This design was run with modified .lib files in place of the original ASAP7 PDK's. Gate delays, capacitances and power were changed (see the excerpt below), so these are not the results of the original ASAP7. The PDK's .lef, .gds and wire RC files are unchanged.

### config.mk
export PLATFORM = asap7
export DESIGN_NAME = uart_prog_loader_flat
export DESIGN_NICKNAME = d
export VERILOG_FILES = /design/src/rtl/uart_prog_loader_if.sv /design/src/rtl/uart_prog_loader.sv /design/src/flat_wrapper.sv
export SDC_FILE = /design/constraint.sdc
export NUM_CORES = 1
export LEC_CHECK = 0
export ABC_AREA = 0
export BC_NLDM_LIB_FILES = /design/modified/asap7sc7p5t_AO_RVT_FF_nldm_211120.lib /design/modified/asap7sc7p5t_INVBUF_RVT_FF_nldm_220122.lib /design/modified/asap7sc7p5t_OA_RVT_FF_nldm_211120.lib /design/modified/asap7sc7p5t_SIMPLE_RVT_FF_nldm_211120.lib /design/modified/asap7sc7p5t_SEQ_RVT_FF_nldm_220123.lib
export BUFFER_PORTS_ARGS = -buffer_cell BUFx2_ASAP7_75t_R
export CORE_MARGIN = 1
export CORE_UTILIZATION = 65
export CORNER = BC
export CTS_CLUSTER_DIAMETER = 10
export CTS_CLUSTER_SIZE = 24
export DETAILED_ROUTE_END_ITERATION = 10
export MAX_ROUTING_LAYER = M5
export PLACE_DENSITY = 0.85
export REMOVE_ABC_BUFFERS = 1
export SETUP_SLACK_MARGIN = 5.0
export SYNTH_ARGS = -nofsm -noshare
export SYNTH_HDL_FRONTEND = slang
export SYNTH_SLANG_ARGS = --single-unit
### constraint.sdc
# times in ps, capacitances in fF
create_clock -name clk -period 1207 [get_ports clk]
set_clock_uncertainty 5 [all_clocks]
set_input_delay 181.05 -clock clk [delete_from_list [all_inputs] [get_ports clk]]
set_output_delay 181.05 -clock clk [all_outputs]
set_load 5 [all_outputs]
### src/rtl/uart_prog_loader_if.sv
// rtl/uart_prog_loader_if.sv - instruction-memory write bus between loader and imem
interface uart_prog_loader_if;
   logic        imem_we;
   logic [10:0] imem_waddr;
   logic [31:0] imem_wdata;

   modport master (output imem_we, output imem_waddr, output imem_wdata);
   modport slave  (input  imem_we, input  imem_waddr, input  imem_wdata);
endinterface

### src/rtl/uart_prog_loader.sv
// rtl/uart_prog_loader.sv - UART program downloader writing 32-bit words into instruction memory
module uart_prog_loader #(
   parameter int BAUD_DIV  = 87,
   parameter int MAX_WORDS = 2048
) (
   input  logic                clk,
   input  logic                rst,
   input  logic                prog_en,
   input  logic                rx,
   output logic                tx,
   uart_prog_loader_if.master  imem,
   output logic                cpu_hold,
   output logic                load_done,
   output logic                load_err
);
   localparam int            CW       = $clog2(BAUD_DIV + 1);
   localparam logic [CW-1:0] BIT_END  = CW'(BAUD_DIV - 1);
   localparam logic [CW-1:0] HALF_END = CW'(BAUD_DIV / 2 - 1);
   localparam logic [16:0]   MAXW     = 17'(MAX_WORDS);

   typedef enum logic [1:0] {R_IDLE, R_START, R_DATA, R_STOP} rx_state_t;
   typedef enum logic [2:0] {IDLE, LEN0, LEN1, DATA, DONE, ERR} ld_state_t;

   // rx_m/rx_s form the synchronizer; rx_d is the previous synchronized value for edge detection
   logic rx_m, rx_s, rx_d;

   // Synchronize the asynchronous rx line; flops idle high so reset never looks like a start bit
   always_ff @(posedge clk or posedge rst) begin
      if (rst) begin
         rx_m <= 1'b1;
         rx_s <= 1'b1;
         rx_d <= 1'b1;
      end else begin
         rx_m <= rx;
         rx_s <= rx_m;
         rx_d <= rx_s;
      end
   end

   rx_state_t     r_state, r_next;
   logic [CW-1:0] r_cnt;
   logic [2:0]    r_bit;
   logic [7:0]    r_shift;
   logic          r_tick, byte_valid, frame_err;

   assign r_tick = (r_cnt == BIT_END);

   // Receiver state register
   always_ff @(posedge clk or posedge rst) begin
      if (rst) r_state <= R_IDLE;
      else     r_state <= r_next;
   end

   // Receiver next state: start bit is re-checked at mid-bit to reject glitches
   always_comb begin
      r_next = r_state;
      case (r_state)
         R_IDLE:  if (rx_d && !rx_s) r_next = R_START;
         R_START: if (r_cnt == HALF_END) r_next = rx_s ? R_IDLE : R_DATA;
         R_DATA:  if (r_tick && r_bit == 3'd7) r_next = R_STOP;
         R_STOP:  if (r_tick) r_next = R_IDLE;
         default: r_next = R_IDLE;
      endcase
   end

   // Receiver outputs: one-cycle strobes at the stop-bit sample
   always_comb begin
      byte_valid = (r_state == R_STOP) && r_tick && rx_s;
      frame_err  = (r_state == R_STOP) && r_tick && !rx_s;
   end

   // Receiver bit timing and LSB-first shift register
   always_ff @(posedge clk or posedge rst) begin
      if (rst) begin
         r_cnt   <= '0;
         r_bit   <= '0;
         r_shift <= '0;
      end else begin
         if (r_state == R_IDLE || r_next != r_state || r_tick) r_cnt <= '0;
         else                                                   r_cnt <= r_cnt + CW'(1);
         if (r_state == R_IDLE) r_bit <= '0;
         if (r_state == R_DATA && r_tick) begin
            r_shift <= {rx_s, r_shift[7:1]};
            r_bit   <= r_bit + 3'd1;
         end
      end
   end

   ld_state_t   state, next;
   logic [15:0] n_words, w_cnt, len_full;
   logic [1:0]  b_cnt;
   logic [23:0] w_buf;
   logic [10:0] addr;
   logic [31:0] wdata_q;
   logic        we_q, take;
   logic        hold_next, enter_len0, enter_done, enter_err, write_fire;

   // A byte arriving while prog_en is low is dropped: abort wins
   assign take     = byte_valid && prog_en;
   assign len_full = {r_shift, n_words[7:0]};

   // Loader state register
   always_ff @(posedge clk or posedge rst) begin
      if (rst) state <= IDLE;
      else     state <= next;
   end

   // Loader next state
   always_comb begin
      next = state;
      case (state)
         IDLE: if (prog_en) next = LEN0;
         LEN0: begin
            if (!prog_en || frame_err) next = ERR;
            else if (take)             next = LEN1;
         end
         LEN1: begin
            if (!prog_en || frame_err) next = ERR;
            else if (take)
               next = (len_full == 16'd0 || {1'b0, len_full} > MAXW) ? ERR : DATA;
         end
         DATA: begin
            if (!prog_en || frame_err)                  next = ERR;
            else if (we_q && (w_cnt + 16'd1 == n_words)) next = DONE;
         end
         DONE: if (!prog_en) next = IDLE;
         ERR:  if (!prog_en) next = IDLE;
         default: next = IDLE;
      endcase
   end

   // Loader decodes: transition strobes and the registered-output next values
   always_comb begin
      hold_next  = (next == LEN0) || (next == LEN1) || (next == DATA) || (next == ERR);
      enter_len0 = (state == IDLE) && (next == LEN0);
      enter_done = (state != DONE) && (next == DONE);
      enter_err  = (state != ERR)  && (next == ERR);
      write_fire = (state == DATA) && (next == DATA) && take && (b_cnt == 2'd3);
   end

   // Loader datapath: length capture, word assembly, write strobe and status flags
   always_ff @(posedge clk or posedge rst) begin
      if (rst) begin
         cpu_hold  <= 1'b0;
         load_done <= 1'b0;
         load_err  <= 1'b0;
         we_q      <= 1'b0;
         wdata_q   <= '0;
         addr      <= '0;
         w_cnt     <= '0;
         n_words   <= '0;
         b_cnt     <= '0;
         w_buf     <= '0;
      end else begin
         cpu_hold <= hold_next;
         we_q     <= write_fire;
         if (we_q) begin
            addr  <= addr + 11'd1;
            w_cnt <= w_cnt + 16'd1;
         end
         if (enter_len0) begin
            load_done <= 1'b0;
            load_err  <= 1'b0;
            addr      <= '0;
            w_cnt     <= '0;
            b_cnt     <= '0;
         end
         if (state == LEN0 && take) n_words[7:0]  <= r_shift;
         if (state == LEN1 && take) n_words[15:8] <= r_shift;
         if (state == DATA && next == DATA && take) begin
            case (b_cnt)
               2'd0:    w_buf[7:0]   <= r_shift;
               2'd1:    w_buf[15:8]  <= r_shift;
               2'd2:    w_buf[23:16] <= r_shift;
               default: w_buf        <= w_buf;
            endcase
            b_cnt <= b_cnt + 2'd1;
         end
         if (write_fire) wdata_q <= {r_shift, w_buf};
         if (enter_done) load_done <= 1'b1;
         if (enter_err)  load_err  <= 1'b1;
      end
   end

   assign imem.imem_we    = we_q;
   assign imem.imem_waddr = addr;
   assign imem.imem_wdata = wdata_q;

   logic          tx_busy, tx_q;
   logic [CW-1:0] t_cnt;
   logic [3:0]    t_left;
   logic [8:0]    t_shift;

   // Ack transmitter: start bit then 9 shifts (8 data + stop); requests while busy are dropped
   always_ff @(posedge clk or posedge rst) begin
      if (rst) begin
         tx_busy <= 1'b0;
         tx_q    <= 1'b1;
         t_cnt   <= '0;
         t_left  <= '0;
         t_shift <= '0;
      end else if (!tx_busy) begin
         if (enter_done || enter_err) begin
            tx_busy <= 1'b1;
            tx_q    <= 1'b0;
            t_shift <= {1'b1, (enter_done ? 8'h4F : 8'h45)};
            t_left  <= 4'd9;
            t_cnt   <= '0;
         end
      end else if (t_cnt == BIT_END) begin
         t_cnt <= '0;
         if (t_left == 4'd0) tx_busy <= 1'b0;
         else begin
            tx_q    <= t_shift[0];
            t_shift <= {1'b0, t_shift[8:1]};
            t_left  <= t_left - 4'd1;
         end
      end else begin
         t_cnt <= t_cnt + CW'(1);
      end
   end

   assign tx = tx_q;
endmodule

### src/flat_wrapper.sv
// flat-port wrapper written by rule: the top's interface ports become plain ports
module uart_prog_loader_flat 
#(
   parameter int BAUD_DIV  = 87,
   parameter int MAX_WORDS = 2048
)
  (clk, rst, prog_en, rx, tx, cpu_hold, load_done, load_err, imem_imem_we, imem_imem_waddr, imem_imem_wdata);
  uart_prog_loader_if imem_i ();
  input  logic clk;
  input  logic rst;
  input  logic prog_en;
  input  logic rx;
  output logic tx;
  output logic cpu_hold;
  output logic load_done;
  output logic load_err;
  output wire logic [$bits(imem_i.imem_we)-1:0] imem_imem_we;
  output wire logic [$bits(imem_i.imem_waddr)-1:0] imem_imem_waddr;
  output wire logic [$bits(imem_i.imem_wdata)-1:0] imem_imem_wdata;
  assign imem_imem_we = imem_i.imem_we;
  assign imem_imem_waddr = imem_i.imem_waddr;
  assign imem_imem_wdata = imem_i.imem_wdata;
  uart_prog_loader #(.BAUD_DIV(BAUD_DIV), .MAX_WORDS(MAX_WORDS)) u_core (.clk(clk), .rst(rst), .prog_en(prog_en), .rx(rx), .tx(tx), .imem(imem_i), .cpu_hold(cpu_hold), .load_done(load_done), .load_err(load_err));
endmodule
### asap7_excerpts/config.mk
# Excerpt of asap7/config.mk
# The design's config.mk overrides what is set with ?=.
export DONT_USE_CELLS          = *x1p*_ASAP7* *xp*_ASAP7*
export DONT_USE_CELLS          += SDF* ICG*
export IO_PLACER_H             ?= M4
export IO_PLACER_V             ?= M5
export PLACE_DENSITY ?= 0.60
export MIN_ROUTING_LAYER       ?= M2
export MIN_CLK_ROUTING_LAYER   ?= M4
export MAX_ROUTING_LAYER       ?= M7
### asap7_excerpts/tech.lef
# Excerpt of asap7/lef/asap7_tech_1x_201209.lef
LAYER M2
  TYPE ROUTING ;
  DIRECTION HORIZONTAL ;
  WIDTH 0.018 ;
  PITCH 0.045 0.036 ;
END M2
LAYER M3
  TYPE ROUTING ;
  DIRECTION VERTICAL ;
  PITCH 0.036 ;
  WIDTH 0.018 ;
END M3
LAYER M4
  TYPE ROUTING ;
  DIRECTION HORIZONTAL ;
  PITCH 0.048 ;
  WIDTH 0.024 ;
END M4
LAYER M5
  TYPE ROUTING ;
  DIRECTION VERTICAL ;
  PITCH 0.048 ;
  WIDTH 0.024 ;
END M5
LAYER M6
  TYPE ROUTING ;
  DIRECTION HORIZONTAL ;
  PITCH 0.064 ;
  WIDTH 0.032 ;
END M6
LAYER M7
  TYPE ROUTING ;
  DIRECTION VERTICAL ;
  PITCH 0.064 ;
  WIDTH 0.032 ;
  TYPE ROUTING ;
  DIRECTION VERTICAL ;
END M7
# Excerpt of asap7/lef/asap7sc7p5t_28_R_1x_220121a.lef
SITE asap7sc7p5t
  CLASS CORE ;
  SIZE 0.054 BY 0.270 ;
END asap7sc7p5t
### asap7_excerpts/setRC.tcl
# Excerpt of asap7/setRC.tcl
# kohm/um and fF/um, for estimates until the routed wires are extracted.
set_layer_rc -layer M2 -resistance 4.62311E-02 -capacitance 1.84542E-01
set_layer_rc -layer M3 -resistance 3.63251E-02 -capacitance 1.53955E-01
set_layer_rc -layer M4 -resistance 2.03083E-02 -capacitance 1.89434E-01
set_layer_rc -layer M5 -resistance 1.93005E-02 -capacitance 1.71593E-01
set_layer_rc -layer M6 -resistance 1.18619E-02 -capacitance 1.76146E-01
set_layer_rc -layer M7 -resistance 1.25311E-02 -capacitance 1.47030E-01
set_wire_rc -signal -resistance 3.23151E-02 -capacitance 1.73323E-01
set_wire_rc -clock -resistance 5.13971E-02 -capacitance 1.44549E-01
### asap7_excerpts/modified/cells.lib
/* modified .lib: these are not the original PDK's values */
/* An excerpt, not the whole library; the values are the modified ones that the flow read. Cells:
   for some kinds of gate, the type with the most total area after synthesis of the first run. It
   also covers part of the worst setup path after layout of the first run. Some of that path's arcs
   have their delay table, with only the index points near the path's slews and loads. The other
   tables are samples, cut to their first index points. All files have the units and conditions of
   the first. Other cells, attributes and tables are omitted. */
/* /design/modified/asap7sc7p5t_AO_RVT_FF_nldm_211120.lib (modified) */
library (asap7sc7p5t_AO_RVT_FF_nldm_211120) {
  delay_model : table_lookup;
  capacitive_load_unit (1,ff);
  leakage_power_unit : "1pW";
  time_unit : "1ps";
  voltage_unit : "1V";
  nom_voltage : 0.77;
  lu_table_template (delay_template_7x7_x1) {
    variable_1 : input_net_transition;
    variable_2 : total_output_net_capacitance;
  }
  power_lut_template (power_template_7x7_x1) {
    variable_1 : input_transition_time;
    variable_2 : total_output_net_capacitance;
  }
  cell (AO21x2_ASAP7_75t_R) {
    area : 0.10206;
    pin (Y) {
      direction : output;
      function : "(A1 * A2) + (B)";
      timing () {
        related_pin : "A2";
        timing_sense : positive_unate;
        timing_type : combinational;
        cell_fall (delay_template_7x7_x1) {
          index_1 ("10, 20, 40");
          index_2 ("11.52, 23.04, 46.08");
          values ( \
            "26.7681, 38.1942, 60.6634", \
            "29.2496, 40.6648, 63.1384", \
            "33.5552, 44.989, 67.462" \
          );
        }
      }
    }
    pin (A1) {
      direction : input;
      capacitance : 0.718777;
    }
    pin (A2) {
      direction : input;
      capacitance : 0.737247;
    }
    pin (B) {
      direction : input;
      capacitance : 0.737541;
    }
  }
  cell (AOI21x1_ASAP7_75t_R) {
    area : 0.11664;
    leakage_power () {
      value : 46.8597;
    }
    pin (Y) {
      direction : output;
      function : "(!A1 * !B) + (!A2 * !B)";
      timing () {
        related_pin : "A2";
        timing_sense : negative_unate;
        timing_type : combinational;
        cell_fall (delay_template_7x7_x1) {
          index_1 ("160, 320");
          index_2 ("0.72, 1.44");
          values ( \
            "12.1937, 15.4038", \
            "13.7411, 17.9694" \
          );
        }
      }
      internal_power () {
        related_pin : "B";
        when : "(!A1 * !A2)";
        rise_power (power_template_7x7_x1) {
          index_1 ("5, 10, 20");
          index_2 ("0.36, 0.72, 1.44");
          values ( \
            "0.354032, 0.359244, 0.364662", \
            "0.348074, 0.350966, 0.356067", \
            "0.352701, 0.353736, 0.355592" \
          );
        }
      }
    }
    pin (A1) {
      direction : input;
      capacitance : 1.43816;
    }
    pin (A2) {
      direction : input;
      capacitance : 1.26413;
    }
    pin (B) {
      direction : input;
      capacitance : 1.44028;
    }
  }
}
/* /design/modified/asap7sc7p5t_INVBUF_RVT_FF_nldm_220122.lib (modified) */
library (asap7sc7p5t_INVBUF_RVT_FF_nldm_211120) {
  lu_table_template (delay_template_7x7_x1) {
    variable_1 : input_net_transition;
    variable_2 : total_output_net_capacitance;
  }
  cell (BUFx2_ASAP7_75t_R) {
    area : 0.0729;
    leakage_power () {
      value : 92.1973;
    }
    pin (Y) {
      direction : output;
      function : "A";
      timing () {
        related_pin : "A";
        timing_sense : positive_unate;
        timing_type : combinational;
        cell_rise (delay_template_7x7_x1) {
          index_1 ("5, 10");
          index_2 ("1.44, 2.88");
          values ( \
            "12.1913, 14.3885", \
            "13.6562, 15.8478" \
          );
        }
      }
    }
    pin (A) {
      direction : input;
      capacitance : 0.675139;
    }
  }
  cell (INVx1_ASAP7_75t_R) {
    area : 0.04374;
    leakage_power () {
      value : 29.3546;
    }
    pin (Y) {
      direction : output;
      function : "!A";
      timing () {
        related_pin : "A";
        timing_sense : negative_unate;
        timing_type : combinational;
        cell_rise (delay_template_7x7_x1) {
          index_1 ("5, 10, 20");
          index_2 ("0.72, 1.44, 2.88");
          values ( \
            "5.5599, 7.67398, 11.8137", \
            "7.14212, 9.4742, 13.5953", \
            "9.38125, 12.479, 17.3602" \
          );
        }
      }
    }
    pin (A) {
      direction : input;
      capacitance : 0.902505;
    }
  }
}
/* /design/modified/asap7sc7p5t_OA_RVT_FF_nldm_211120.lib (modified) */
library (asap7sc7p5t_OA_RVT_FF_nldm_211120) {
  lu_table_template (delay_template_7x7_x1) {
    variable_1 : input_net_transition;
    variable_2 : total_output_net_capacitance;
  }
  cell (OAI21x1_ASAP7_75t_R) {
    area : 0.11664;
    leakage_power () {
      value : 51.2818;
    }
    pin (Y) {
      direction : output;
      function : "(!A1 * !A2) + (!B)";
      timing () {
        related_pin : "A1";
        timing_sense : negative_unate;
        timing_type : combinational;
        cell_rise (delay_template_7x7_x1) {
          index_1 ("5, 10");
          index_2 ("0.72, 1.44, 2.88");
          values ( \
            "5.71808, 7.15503, 9.93525", \
            "6.84714, 8.26155, 11.0503" \
          );
        }
      }
    }
    pin (A1) {
      direction : input;
      capacitance : 1.38792;
    }
    pin (A2) {
      direction : input;
      capacitance : 1.20839;
    }
    pin (B) {
      direction : input;
      capacitance : 1.54436;
    }
  }
}
/* /design/modified/asap7sc7p5t_SIMPLE_RVT_FF_nldm_211120.lib (modified) */
library (asap7sc7p5t_SIMPLE_RVT_FF_nldm_250407) {
  lu_table_template (delay_template_7x7) {
    variable_1 : input_net_transition;
    variable_2 : total_output_net_capacitance;
  }
  power_lut_template (power_template_7x7) {
    variable_1 : input_transition_time;
    variable_2 : total_output_net_capacitance;
  }
  cell (AND3x1_ASAP7_75t_R) {
    area : 0.08748;
    pin (Y) {
      direction : output;
      function : "(A * B * C)";
      timing () {
        related_pin : "C";
        timing_sense : positive_unate;
        timing_type : combinational;
        cell_fall (delay_template_7x7) {
          index_1 ("40, 80");
          index_2 ("0.72, 1.44");
          values ( \
            "21.8099, 24.05", \
            "27.8256, 30.205" \
          );
        }
      }
    }
    pin (A) {
      direction : input;
      capacitance : 0.895051;
    }
    pin (B) {
      direction : input;
      capacitance : 0.839052;
    }
    pin (C) {
      direction : input;
      capacitance : 0.884221;
    }
  }
  cell (AND4x1_ASAP7_75t_R) {
    area : 0.10206;
    cell_leakage_power : 31.6415;
    leakage_power () {
      value : 31.6415;
    }
    pin (Y) {
      direction : output;
      function : "(A * B * C * D)";
      internal_power () {
        related_pin : "D";
        rise_power (power_template_7x7) {
          index_1 ("5, 10");
          index_2 ("0.72, 1.44, 2.88");
          values ( \
            "0.512492, 0.5222, 0.538218", \
            "0.49932, 0.508843, 0.524214" \
          );
        }
      }
    }
    pin (A) {
      direction : input;
      capacitance : 0.900898;
    }
    pin (B) {
      direction : input;
      capacitance : 0.840987;
    }
    pin (C) {
      direction : input;
      capacitance : 0.838592;
    }
    pin (D) {
      direction : input;
      capacitance : 0.863177;
    }
  }
  cell (NAND2x1_ASAP7_75t_R) {
    area : 0.08748;
    cell_leakage_power : 71.5623;
    leakage_power () {
      value : 71.5623;
    }
    pin (Y) {
      direction : output;
      function : "(!A) + (!B)";
    }
    pin (A) {
      direction : input;
      capacitance : 1.43504;
    }
    pin (B) {
      direction : input;
      capacitance : 1.43713;
    }
  }
  cell (NAND3x2_ASAP7_75t_R) {
    area : 0.2916;
    pin (Y) {
      direction : output;
      function : "(!A) + (!B) + (!C)";
      timing () {
        related_pin : "A";
        timing_sense : negative_unate;
        timing_type : combinational;
        cell_rise (delay_template_7x7) {
          index_1 ("80, 160");
          index_2 ("11.52, 23.04, 46.08");
          values ( \
            "52.8228, 74.7293, 111.774", \
            "71.8084, 100.593, 144.659" \
          );
        }
      }
    }
    pin (A) {
      direction : input;
      capacitance : 3.84516;
    }
    pin (B) {
      direction : input;
      capacitance : 3.75185;
    }
    pin (C) {
      direction : input;
      capacitance : 3.48101;
    }
  }
  cell (NOR2x1_ASAP7_75t_R) {
    area : 0.08748;
    cell_leakage_power : 41.2856;
    leakage_power () {
      value : 41.2856;
    }
    pin (Y) {
      direction : output;
      function : "(!A * !B)";
      timing () {
        related_pin : "A";
        timing_sense : negative_unate;
        timing_type : combinational;
        cell_rise (delay_template_7x7) {
          index_1 ("5, 10, 20");
          index_2 ("0.72, 1.44, 2.88");
          values ( \
            "8.03138, 10.2675, 14.6409", \
            "9.47399, 11.7814, 16.1768", \
            "11.3325, 14.0836, 18.9676" \
          );
        }
      }
    }
    pin (A) {
      direction : input;
      capacitance : 1.31822;
    }
    pin (B) {
      direction : input;
      capacitance : 1.33607;
    }
  }
  cell (OR3x1_ASAP7_75t_R) {
    area : 0.08748;
    cell_leakage_power : 45.1402;
    leakage_power () {
      value : 45.1402;
    }
    pin (Y) {
      direction : output;
      function : "(A) + (B) + (C)";
    }
    pin (A) {
      direction : input;
      capacitance : 0.941321;
    }
    pin (B) {
      direction : input;
      capacitance : 0.882989;
    }
    pin (C) {
      direction : input;
      capacitance : 0.930626;
    }
  }
  cell (OR4x1_ASAP7_75t_R) {
    area : 0.10206;
    pin (Y) {
      direction : output;
      function : "(A) + (B) + (C) + (D)";
      timing () {
        related_pin : "B";
        timing_sense : positive_unate;
        timing_type : combinational;
        cell_fall (delay_template_7x7) {
          index_1 ("80, 160");
          index_2 ("5.76, 11.52");
          values ( \
            "65.0519, 82.8232", \
            "78.2319, 96.0811" \
          );
        }
      }
    }
    pin (A) {
      direction : input;
      capacitance : 0.945979;
    }
    pin (B) {
      direction : input;
      capacitance : 0.883649;
    }
    pin (C) {
      direction : input;
      capacitance : 0.881761;
    }
    pin (D) {
      direction : input;
      capacitance : 0.907838;
    }
  }
  cell (OR5x2_ASAP7_75t_R) {
    area : 0.13122;
    pin (Y) {
      direction : output;
      function : "(A) + (B) + (C) + (D) + (E)";
      timing () {
        related_pin : "E";
        timing_sense : positive_unate;
        timing_type : combinational;
        cell_fall (delay_template_7x7) {
          index_1 ("10, 20, 40");
          index_2 ("5.76, 11.52");
          values ( \
            "60.1856, 71.5555", \
            "61.9615, 73.3293", \
            "64.97, 76.3433" \
          );
        }
      }
    }
    pin (A) {
      direction : input;
      capacitance : 0.816859;
    }
    pin (B) {
      direction : input;
      capacitance : 0.752462;
    }
    pin (C) {
      direction : input;
      capacitance : 0.749598;
    }
    pin (D) {
      direction : input;
      capacitance : 0.749419;
    }
    pin (E) {
      direction : input;
      capacitance : 0.80986;
    }
  }
  cell (TIEHIx1_ASAP7_75t_R) {
    area : 0.04374;
    cell_leakage_power : 0.847549;
    leakage_power () {
      value : 0.847549;
    }
    pin (H) {
      direction : output;
      function : "1";
    }
  }
  cell (XOR2x2_ASAP7_75t_R) {
    area : 0.16038;
    cell_leakage_power : 77.2828;
    leakage_power () {
      value : 77.2828;
    }
    pin (Y) {
      direction : output;
      function : "(A * !B) + (!A * B)";
      timing () {
        related_pin : "A";
        timing_sense : non_unate;
        timing_type : combinational;
        cell_rise (delay_template_7x7) {
          index_1 ("5, 10, 20");
          index_2 ("1.44, 2.88");
          values ( \
            "15.4908, 17.2245", \
            "16.4748, 18.2112", \
            "18.1861, 19.924" \
          );
        }
      }
    }
    pin (A) {
      direction : input;
      capacitance : 1.49374;
    }
    pin (B) {
      direction : input;
      capacitance : 1.62261;
    }
  }
}
/* /design/modified/asap7sc7p5t_SEQ_RVT_FF_nldm_220123.lib (modified) */
library (asap7sc7p5t_SEQ_RVT_FF_nldm_220123) {
  lu_table_template (delay_template_7x7) {
    variable_1 : input_net_transition;
    variable_2 : total_output_net_capacitance;
  }
  power_lut_template (passive_power_template_7x1) {
    variable_1 : input_transition_time;
  }
  cell (DFFASRHQNx1_ASAP7_75t_R) {
    area : 0.37908;
    leakage_power () {
      value : 169.697;
    }
    pin (QN) {
      direction : output;
      function : "IQN";
      timing () {
        related_pin : "CLK";
        timing_sense : non_unate;
        timing_type : rising_edge;
        cell_fall (delay_template_7x7) {
          index_1 ("10, 20");
          index_2 ("2.88, 5.76, 11.52");
          values ( \
            "42.9821, 51.5532, 65.3795", \
            "45.4782, 54.0497, 67.8736" \
          );
        }
      }
    }
    pin (CLK) {
      direction : input;
      capacitance : 0.553467;
      internal_power () {
        when : "(!D * !RESETN * !SETN * !QN)";
        rise_power (passive_power_template_7x1) {
          index_1 ("5, 10, 20");
          values ( \
            "0.48837, 0.481304, 0.474459" \
          );
        }
      }
    }
    pin (D) {
      direction : input;
      capacitance : 0.685772;
    }
    pin (RESETN) {
      direction : input;
      capacitance : 0.8832;
    }
    pin (SETN) {
      direction : input;
      capacitance : 1.28091;
    }
    ff (IQN,IQNN) {
      clear : "!SETN";
      clocked_on : "CLK";
      next_state : "!D";
      preset : "!RESETN";
    }
  }
}
# results with the modified .lib
# Use of the excerpt's cells after synthesis of the first run
synth_cell_usage:
  columns: ["cell_type", "n", "total_area_um2"]
  rows:
  - ["DFFASRHQNx1", 153, 57.999]
  - ["AOI21x1", 81, 9.448]
  - ["AND4x1", 47, 4.797]
  - ["AND3x1", 48, 4.199]
  - ["INVx1", 87, 3.805]
  - ["OR3x1", 33, 2.887]
  - ["BUFx2", 39, 2.843]
  - ["XOR2x2", 17, 2.726]
  - ["NAND2x1", 31, 2.712]
  - ["OAI21x1", 18, 2.100]
  - ["NOR2x1", 16, 1.400]
  - ["OR4x1", 8, 0.816]
  - ["NAND3x2", 1, 0.292]
  - ["OR5x2", 1, 0.131]
  - ["AO21x2", 1, 0.102]
  - ["TIEHIx1", 1, 0.044]
  - ["types not in the excerpt (23)", 198, 22.424]
  - ["total", 780, 118.725]

# Cell delays on the worst setup path of the routed design of the first run
# Loads are pin plus wire capacitance. Wire resistance can move a delay away from a plain table lookup.
layout_launch:
  path_kind: "flip-flop to flip-flop"
  launch_clk_at_ps: 63.5
layout_arcs:
  columns: ["cell_type", "arc", "edge_in_out", "wire_delay_in_ps", "input_slew_ps", "fanout", "output_load_fF", "arc_delay_ps"]
  rows:
  - ["DFFASRHQNx1", "CLK -> QN", "rise -> fall", 0.0, 12.0, 8, 9.25, 60.0]
  - ["OR5x1", "A -> Y", "fall -> fall", 0.8, 53.5, 12, 14.37, 90.2]
  - ["OR4x1", "B -> Y", "fall -> fall", 2.4, 101.8, 8, 9.78, 80.5]
  - ["AND3x1", "C -> Y", "fall -> fall", 1.0, 71.6, 1, 0.86, 27.0]
  - ["OR5x1", "A -> Y", "fall -> fall", 0.1, 9.1, 1, 1.08, 33.5]
  - ["OR5x2", "E -> Y", "fall -> fall", 0.1, 16.3, 6, 6.64, 62.4]
  - ["AO21x2", "A2 -> Y", "fall -> fall", 0.9, 36.0, 39, 40.74, 52.2]
  - ["NAND3x2", "A -> Y", "fall -> rise", 4.7, 100.7, 32, 44.96, 110.0]
  - ["AOI21x1", "A2 -> Y", "rise -> fall", 20.3, 251.5, 1, 0.96, 14.3]
layout_path_end:
  t_arrival_ps: 624.1
  required_time_ps: 1255.1
  slack_ps: 631.0

# results with the modified .lib
==> impl_metrics.toml, run 1 <==
[power_and_ir_drop]
seq_power_share_pct = 47.9
cellPowerDensity_mw_per_mm2 = 4490
ir_worst_vdd_v = 0.00181
p_sw_uw = 165
combPwrFrac_pct = 15.4
sw_frac_of_total_pct = 27.7
p_int_uw = 430
clock_power_share_pct = 36.8
p_leak_nw = 52.6

[worst_setup_path]
worstSetupEndpointType = "register"
path_buf_inv = 0
rrSetupSlack_ps = 631
reg2reg_depth = 8
worstPathRequired_ps = 1255
cp_max_fo = 39
cp.depth = 8
cp_common_cell = "OR5x1"
worstReg2RegEnd = "u_core.imem.imem_wdata[15]"
startpoint = "u_core.w_cnt[0]"
cp.arrival_ps = 624
reg2reg_from = "u_core.w_cnt[0]"
cp-endpoint = "u_core.imem.imem_wdata[15]"
cp_top_family = "simple AND/OR/NAND/NOR gates"
cpMaxStageDelayCell = "NAND3x2"
crit_chain = "OR5x1, OR4x1, AND3x1, OR5x1, OR5x2, AO21x2, NAND3x2, AOI21x1"
path_class = "reg -> reg"
start_kind = "register"
critical-path-max-stage-delay_ps = 110

[timing]
final_max_slew_viol_count = 0
setup-violations-final = 0
relSlewSlack_pct = 15.4
period_minus_slack_ps = 576
rsz0062_at_grt = "false"
final.setup.tns_ps = 0
hold_viol = 0
fin_crit_sh_pct = 47.7
worst_pin_slew_ps = 271
holdWs_ps = 25.4
fmaxAchievable_mhz = 1740

[placed_design]
port_buffers = 51
globalplace.congestion = 0.613
dp_hpwl_um = 1390

[yosys]
syn_area_um2 = 119
ys.flop_type = "DFFASRHQNx1"
yosys_register_bits = 153
seq_area_frac_synth_pct = 48.9
syn_area_per_cell_um2 = 0.152
synth_commonest_cells = "DFFASRHQNx1 (153), INVx1 (87), AOI21x1 (81)"
synth_top_area_share_pct = 48.9
synth_area_leaders = "DFFASRHQNx1 (49%), AOI21x1 (8.0%), AND4x1 (4.0%)"
syn-instance-count = 780
yosysTopAreaCell = "DFFASRHQNx1"
synth_async_sr_flop_share_pct = 100
synth_most_common_cell = "DFFASRHQNx1"
ys_types = 39
yosysWarnings = 1

[clock_network]
clk_root_buffer_cell = "BUFx4"
clk_latency_ps = 65
numCtsBuffers = 17
cts_resized = 0
cts_tree = "built"
postCtsSetupRepairBufs = 0
cts_sinks = 153
cts_htree_levels = 4
clk_pin_slew_ps = 13
hold_buffers = 0
clock_path_buffers = 2

[floorplanning]
initial_core_util_pct = 66.7
core-area_um2 = 178
rows = 49
boundaryPins = 52
die-area_um2 = 241
die_h_um = 15.5
die_w_um = 15.5

[drt]
routed-via-count = 7756
drt_pre_antenna_iters = 4
drc_errors = 0
avgViaCountPerCell = 7.30
drt_iter0_drc = 350
drt-wirelength-per-cell_um = 1.91
wirelength_um = 2030
postRouteAntennaNets = 0

[final_layout]
multi_input_area_um2 = 52.5
regArea_um2 = 58.0
antenna_cells = 0
fill_cells = 880
area_growth_pct = 11.6
final_nets = 955
layout-drive-gt1-share_pct = 22.9

[global_route]
grt-ovfl-total = 0
grt_pass1_wl_um = 3300
grt_pass1_vias = 6819
grt_usage_pct = 13.5
grt_max_degree = 127

[run_status]
status = "complete, no violations"

[flow_run]
drv_cap = 0

[min_path]
hold_path.class = "reg -> reg"
-- worst min-delay path by stage --
stage                     slack [ps]     endpoint  cells past startpoint        start
after detailed placement          28  u_core.rx_s                      1  u_core.rx_m
after global routing              26  u_core.rx_s                      1  u_core.rx_m
after global placement            28  u_core.rx_s                      1  u_core.rx_m
final                             25  u_core.rx_s                      1  u_core.rx_m
after CTS                         26  u_core.rx_s                      1  u_core.rx_m
after floorplan                   24  u_core.rx_s                      1  u_core.rx_m
-- per-stage QoR --
step / util, % / area, um^2 / setup slack (ps) / std cells / power (mW)
CTS: 74.5 / 133 / 640 / 1062 / 0.595
floorplan: - / 121 / 555 / 879 / 0.371
global placement: 71.8 / 128 / 651 / 1030 / 0.379
global route: 74.5 / 133 / 618 / 1062 / 0.607
detailed placement: 71.8 / 128 / 646 / 1030 / 0.380
finish: 74.5 / 133 / 631 / 1062 / 0.595
-- layout make-up --
| type | count | share of cell area [%] |
|---|---|---|
| tie | 153 | 5.05 |
| clock inverter | 13 | 0.770 |
| clock buffer | 19 | 2.81 |
| timing repair buffer | 53 | 2.98 |
| sequential | 153 | 43.8 |
| inverter | 87 | 2.89 |
| tap | 98 | 2.16 |
| multi-input combinational | 486 | 39.6 |
-- layer usage --
layer	routed length (um)	track usage [%]	up-vias
M1	-	-	2864
M3	1050	20.4	530
M7	0	-	-
M5	38	2.23	0
M6	0	-	0
M4	201	3.02	49
M2	732	25.5	4313
-- cells by family after synthesis --
group	synth area share (%)
AND/OR/NAND/NOR	22.0
AO/OA/AOI/OAI	17.9
other	0.0368
buffers and inverters	6.93
flip-flops	48.9
XOR/XNOR	4.32
-- worst reg2reg max path, stage delays in order, from the launching register on --
cell,delay [ps]
DFFASRHQNx1,60
OR5x1,91
OR4x1,83
AND3x1,28
OR5x1,34
OR5x2,63
AO21x2,53
NAND3x2,115
AOI21x1,35
-- cell usage in the layout, fill, tap and decap left out, types with 3 or more instances in the layout --
| cell type | Yosys | routed |
|---|---|---|
| DFFASRHQNx1 | 153 | 153 |
| OR2x2 | 16 | 16 |
| BUFx10 | 0 | 16 |
| INVx4 | 0 | 4 |
| INVx1 | 87 | 86 |
| AOI22x1 | 5 | 5 |
| AND5x1 | 4 | 4 |
| NAND3x1 | 4 | 4 |
| INVx3 | 0 | 5 |
| OR3x1 | 33 | 33 |
| INVx2 | 0 | 3 |
| XOR2x2 | 17 | 17 |
| OA211x2 | 6 | 6 |
| NOR3x1 | 6 | 6 |
| AOI21x1 | 81 | 81 |
| AO32x1 | 5 | 5 |
| AND3x1 | 48 | 48 |
| OR4x1 | 8 | 8 |
| NAND2x1 | 31 | 31 |
| AO21x1 | 24 | 24 |
| OAI22x1 | 7 | 7 |
| AND2x2 | 50 | 50 |
| OA31x2 | 4 | 4 |
| TIEHIx1 | 1 | 153 |
| OAI21x1 | 18 | 18 |
| AND4x1 | 47 | 47 |
| BUFx2 | 39 | 51 |
| OA21x2 | 20 | 20 |
| AO221x1 | 3 | 3 |
| OR5x1 | 6 | 6 |
| XNOR2x2 | 15 | 15 |
| NOR2x1 | 16 | 16 |
-- sequential cells by signal (all words and copies together) (netlist names) --
register and cells:
u_core.b_cnt 2, u_core.cpu_hold 1, u_core.imem.imem_waddr 11, u_core.imem.imem_wdata 32, u_core.imem.imem_we 1, u_core.load_done 1, u_core.load_err 1, u_core.n_words 16
u_core.r_bit 3, u_core.r_cnt 7, u_core.r_shift 8, u_core.r_state 2, u_core.rx_d 1, u_core.rx_m 1, u_core.rx_s 1, u_core.state 3
u_core.t_cnt 7, u_core.t_left 4, u_core.t_shift 9, u_core.tx 1, u_core.tx_busy 1, u_core.w_buf 24, u_core.w_cnt 16
-- power by group through the flow --
stage / Sequential (mW) / Clock, mW / Combinational, mW
floorplan: 0.291 / 0 / 0.0803
global placement: 0.290 / 0 / 0.0899
detailed placement: 0.289 / 0 / 0.0909
CTS: 0.285 / 0.220 / 0.0910
global route: 0.286 / 0.226 / 0.0953
finish: 0.285 / 0.219 / 0.0914
(Power assumes the default switching activity.)
==> run 2: changes to the inputs <==
Settings changed: CORE_UTILIZATION 65 to 61, PLACE_DENSITY 0.85 to 0.81.
Clock period 1207 ps to 560 ps, I/O delays scaled along.
# results with the modified .lib
==> run 2 against run 1 <==
  * Register-to-register slack got worse by 550 ps
  * Sequential power increased by 120%
  * Utilization decreased by 4.4 points
  * Count of clock-buffer cells in the layout grew 1
  * Non-clock buffer count up 9
  * Sequential share of layout area fell by 0.45 points
  * Global-route usage grew 0.073 points
  * Wire length up 1.8%
  * Clock power is 120% higher
  * Design area grew 1.0%
  * Power increased by 120%
  * Critical path type unchanged
  * Largest power group unchanged
==> impl_metrics.toml, run 2 (synthesis gave the netlist of run 1 again) <==
[run_status]
status = "complete, no violations"

[worst_setup_path]
crit_chain = "OR5x1, BUFx3, OR4x1, AND3x1, OR5x1, OR5x2, AO21x2, BUFx3, AND4x1, AOI21x1"
worstPathRequired_ps = 602
startpoint = "u_core.w_cnt[0]"
cpMaxStageDelayCell = "OR4x1"
path_class = "reg -> reg"
reg2reg_depth = 10
reg2reg_from = "u_core.w_cnt[0]"
rrSetupSlack_ps = 79
cp.arrival_ps = 523
worstSetupEndpointType = "register"
worstReg2RegEnd = "u_core.w_buf[14]"
cp_max_fo = 38
start_kind = "register"
cp-endpoint = "u_core.w_buf[14]"
critical-path-max-stage-delay_ps = 66

[power_and_ir_drop]
sw_frac_of_total_pct = 27.6
combPwrFrac_pct = 15.4
ir_worst_vdd_v = 0.00365
clock_power_share_pct = 37.3
cellPowerDensity_mw_per_mm2 = 9680
p_sw_uw = 358
p_leak_nw = 54.3
p_int_uw = 938
seq_power_share_pct = 47.3

[final_layout]
fin_util_pct = 70.1
stdcell_count = 1075
final_nets = 964
fill_cells = 1002
area_growth_pct = 12.8
largest_reg_flops = 32
layout-drive-gt1-share_pct = 23.6
antenna_cells = 0
layout_common_cells = "DFFASRHQNx1 (153), TIEHIx1 (153), INVx1 (86), AOI21x1 (81), BUFx2 (51)"

[placed_design]
globalplace.congestion = 0.629
dp_cells = 1043
port_buffers = 51
dp_hpwl_um = 1470

[timing]
period_minus_slack_ps = 481
relSlewSlack_pct = 59.8
final.setup.tns_ps = 0
setup-violations-final = 0
rsz0062_at_grt = "false"
final_max_slew_viol_count = 0
fin_crit_sh_pct = 85.9
fmaxAchievable_mhz = 2080
worst_pin_slew_ps = 128
hold_viol = 0

[floorplanning]
die_w_um = 16.0
boundaryPins = 52
core-area_um2 = 191
rows = 51
die-area_um2 = 254
initial_core_util_pct = 62.1
die_h_um = 16.0

[drt]
drt-wirelength-per-cell_um = 1.92
m4_length_um = 219
wl_m2_um = 759
wl_m3_um = 1040
routed-via-count = 7677
drc_errors = 0
drt_pre_antenna_iters = 5
wirelength_um = 2060
postRouteAntennaNets = 0
drt_iter0_drc = 219
avgViaCountPerCell = 7.14

[clock_network]
clk_pin_slew_ps = 14
postCtsSetupRepairBufs = 0
cts_sinks = 153
hold_buffers = 0
clk_root_buffer_cell = "BUFx4"
numCtsBuffers = 17
cts_tree = "built"
cts_resized = 0
clock_path_buffers = 2
cts_htree_levels = 4
clk_latency_ps = 63

[global_route]
grt_pass1_vias = 7048
grt_max_degree = 47
grt-ovfl-total = 0
grt_pass1_wl_um = 3420
grt_usage_pct = 13.6

[flow_run]
drv_cap = 0

[min_path]
hold_path.class = "in -> reg"
[run 2: power by group through the flow]
stage	Sequential [mW]	Combinational, mW	Clock, mW
3_5_place_dp	0.624	0.199	0
3_3_place_gp	0.624	0.195	0
6_report	0.613	0.200	0.484
5_1_grt	0.616	0.209	0.499
2_1_floorplan	0.626	0.173	0
4_1_cts	0.613	0.200	0.486
[run 2: cell type report]
| type | count | area (um^2) | area share (%) |
|---|---|---|---|
| Clock buffer | 20 | 3.89 | 2.91 |
| Multi-Input combinational cell | 486 | 52.5 | 39.2 |
| Inverter | 87 | 3.83 | 2.86 |
| Tap cell | 102 | 2.97 | 2.22 |
| Clock inverter | 12 | 0.977 | 0.729 |
| Sequential cell | 153 | 58.0 | 43.3 |
| Timing Repair Buffer | 62 | 5.09 | 3.80 |
| Tie cell | 153 | 6.69 | 5.00 |
[run 2: routing by layer]
layer | part of all wire, % | up-vias | GRT usage [%]
M2 | 37 | 4261 | 25.9
M5 | 2.2 | 0 | 2.44
M3 | 50 | 488 | 20.6
M6 | 0 | 0 | -
M1 | - | 2882 | -
M7 | 0 | - | -
M4 | 11 | 46 | 2.46
[run 2: worst min-delay path by stage]
stage	endpoint	start	cells past startpoint	slack [ps]
3_5_place_dp	u_core.rx_s	u_core.rx_m	1	26
4_1_cts	u_core.rx_m	rx	1	13
3_3_place_gp	u_core.rx_s	u_core.rx_m	1	26
5_1_grt	u_core.rx_m	rx	1	12
2_1_floorplan	u_core.rx_s	u_core.rx_m	1	24
6_report	u_core.rx_m	rx	1	15
[run 2: through the flow]
step / area (um^2) / power, mW / worst slack [ps] / hold WS, ps
global route: 134 / 1.32 / 68.7 / 12.0
global placement: 129 / 0.819 / 91.4 / 26.0
detailed placement: 129 / 0.823 / 85.1 / 26.1
floorplan: 121 / 0.799 / 5.11 / 24.4
finish: 134 / 1.30 / 79.2 / 15.1
CTS: 134 / 1.30 / 78.8 / 13.3
[run 2: critical path: cells and delay by family (launching register included)]
kind                   cells  cell delay, ps
and+or+nand+nor            6             292
DFF                        1              60
buffers and inverters      2              61
AOI/OAI and AO/OA          2              39
==> run 3: changes to the inputs <==
Settings changed: ABC_AREA 0 to 1.
# results with the modified .lib
==> run 3 against run 2 <==
  * Via count fell by 4.0%
  * Register-to-register slack improved by 59 ps
  * Wire length fell by 5.4%
  * Hold slack improved by 0.46 ps
  * Non-clock buffer count fell by 8
  * Utilization rose by 0.59 points
  * Largest power group unchanged
==> impl_metrics.toml, run 3 <==
[drt]
avgViaCountPerCell = 6.73
postRouteAntennaNets = 0
drt_pre_antenna_iters = 4
drc_errors = 0
routed-via-count = 7369
drt-wirelength-per-cell_um = 1.78
drt_iter0_drc = 233
wirelength_um = 1950

[run_status]
status = "complete, no violations"

[final_layout]
layout_common_cells = "DFFASRHQNx1 (153), TIEHIx1 (153), INVx1 (149), AO21x1 (106), OAI21x1 (82)"
area_growth_pct = 13.0
antenna_cells = 0
largest_reg_flops = 32
fill_cells = 915
layout-drive-gt1-share_pct = 18.2
final_nets = 986
fin_util_pct = 70.7

[yosys]
synth_async_sr_flop_share_pct = 100
syn_area_per_cell_um2 = 0.147
yosysTopAreaCell = "DFFASRHQNx1"
yosys_register_bits = 153
yosysWarnings = 1
syn_area_um2 = 116
seq_area_frac_synth_pct = 49.9
synth_top_area_share_pct = 49.9
ys_types = 42
ys.flop_type = "DFFASRHQNx1"
syn-instance-count = 792
synth_area_leaders = "DFFASRHQNx1 (50%), OAI21x1 (8.2%), AO21x1 (8.0%)"
synth_commonest_cells = "DFFASRHQNx1 (153), INVx1 (150), AO21x1 (106)"
synth_most_common_cell = "DFFASRHQNx1"

[worst_setup_path]
rrSetupSlack_ps = 138
reg2reg_from = "u_core.r_cnt[0]"
reg2reg_depth = 15
cp.arrival_ps = 466
worstPathRequired_ps = 604
cp_max_fo = 14
start_kind = "register"
worstSetupEndpointType = "register"
path_class = "reg -> reg"
worstReg2RegEnd = "u_core.t_left[1]"

[placed_design]
pre_cts_ws_ps = 141
port_buffers = 51
dp_hpwl_um = 1400
globalplace.congestion = 0.605

[min_path]
hold_path.startpoint = "rx"
hold_end = "u_core.rx_m"
whs_path_depth = 1
hold_path.class = "in -> reg"

[clock_network]
clk_latency_ps = 64
clk_root_buffer_cell = "BUFx4"
numCtsBuffers = 17
clock_path_buffers = 2
cts_sinks = 153
cts_htree_levels = 4
cts_tree = "built"
cts_resized = 0
hold_buffers = 0
clk_pin_slew_ps = 13
postCtsSetupRepairBufs = 0

[timing]
fmaxAchievable_mhz = 2370
hold_viol = 0
setup-violations-final = 0
period_minus_slack_ps = 422
relSlewSlack_pct = 43.1
worst_pin_slew_ps = 182
worst_slack_ps = 138
rsz0062_at_grt = "false"
fin_crit_sh_pct = 75.4
final.setup.tns_ps = 0
final_max_slew_viol_count = 0

[floorplanning]
rows = 50
die_h_um = 15.8
core-area_um2 = 186
die_w_um = 15.8
initial_core_util_pct = 62.5
die-area_um2 = 250
boundaryPins = 52

[power_and_ir_drop]
p_leak_nw = 53.1
cellPowerDensity_mw_per_mm2 = 9940
ir_worst_vdd_v = 0.00413
p_total_mw = 1.31

[global_route]
grt_pass1_wl_um = 3250
grt_max_degree = 66
grt_pass1_vias = 6768
grt-ovfl-total = 0
grt_usage_pct = 12.9

[flow_run]
drv_cap = 0
-- run 3: cell types whose count changed after synthesis, moves of 17 or more --
cell     delta
OAI21x1    +64
OR3x1      -30
AND2x2     -25
AOI21x1    -73
INVx1      +63
AO21x1     +82
NOR2x1     +34
AND4x1     -43
NAND2x1    -17
-- run 3: routing by layer --
layer  vias up  track usage (%)  wire length [um]
M1        2818                -                 -
M2        4094             23.5               718
M3         404             20.3              1010
M4          53             2.66               180
M5           0             2.10                42
M6           0                -                 0
M7           -                -                 0
-- run 3: worst max-delay path: stages, from the launching register on --
cell         delay, ps
DFFASRHQNx1         49
INVx2               15
NOR2x1              14
AND3x1              19
AND2x2              21
AND3x2              20
NAND2x2             14
INVx2               28
NAND2x1             34
INVx1               49
AOI21x1             20
OAI21x1             18
AO21x1              37
INVx2               30
NOR2x1              17
OAI21x1              8
-- run 3: cells by family after synthesis --
kind of cell	Yosys count	share of synthesized area, %
AO/OA/AOI/OAI	258	24.5
buffers and inverters	190	8.72
AND/OR/NAND/NOR	170	14.0
flip-flops	153	49.9
XOR/XNOR	20	2.77
other	1	0.0376
-- run 3: cell type report --
class	instances	area [um^2]	share of cell area, %
clock buffer	22	4.04	3.07
tap	100	2.92	2.22
timing repair buffer	54	3.98	3.03
sequential	153	58.0	44.2
tie	153	6.69	5.09
inverter	155	6.94	5.28
clock inverter	10	0.758	0.577
multi-input combinational	448	48.0	36.6
-- run 3: power by group --
group / switching [mW] / total, mW / internal (mW)
clock: 0.180 / 0.475 / 0.296
combinational: 0.138 / 0.236 / 0.0976
sequential: 0.0426 / 0.594 / 0.552
total: 0.360 / 1.31 / 0.945
-- run 3: per-stage QoR --
step	hold WS (ps)	area, um^2	std cells
finish	15.5	131	1095
global route	11.5	131	1095
CTS	14.0	131	1095
detailed placement	26.5	127	1063
global placement	24.6	127	1063
floorplan	24.4	120	909
-- run 3: worst max path at each step --
stage / depth (start not counted) / to / start
after global placement: 13 / u_core.t_left[1] / prog_en
final: 15 / u_core.t_left[1] / u_core.r_cnt[0]
after detailed placement: 13 / u_core.t_left[1] / prog_en
after CTS: 15 / u_core.t_left[1] / u_core.r_cnt[0]
after floorplan: 1 / u_core.rx_d / rst
after global routing: 15 / u_core.t_left[1] / u_core.r_cnt[0]
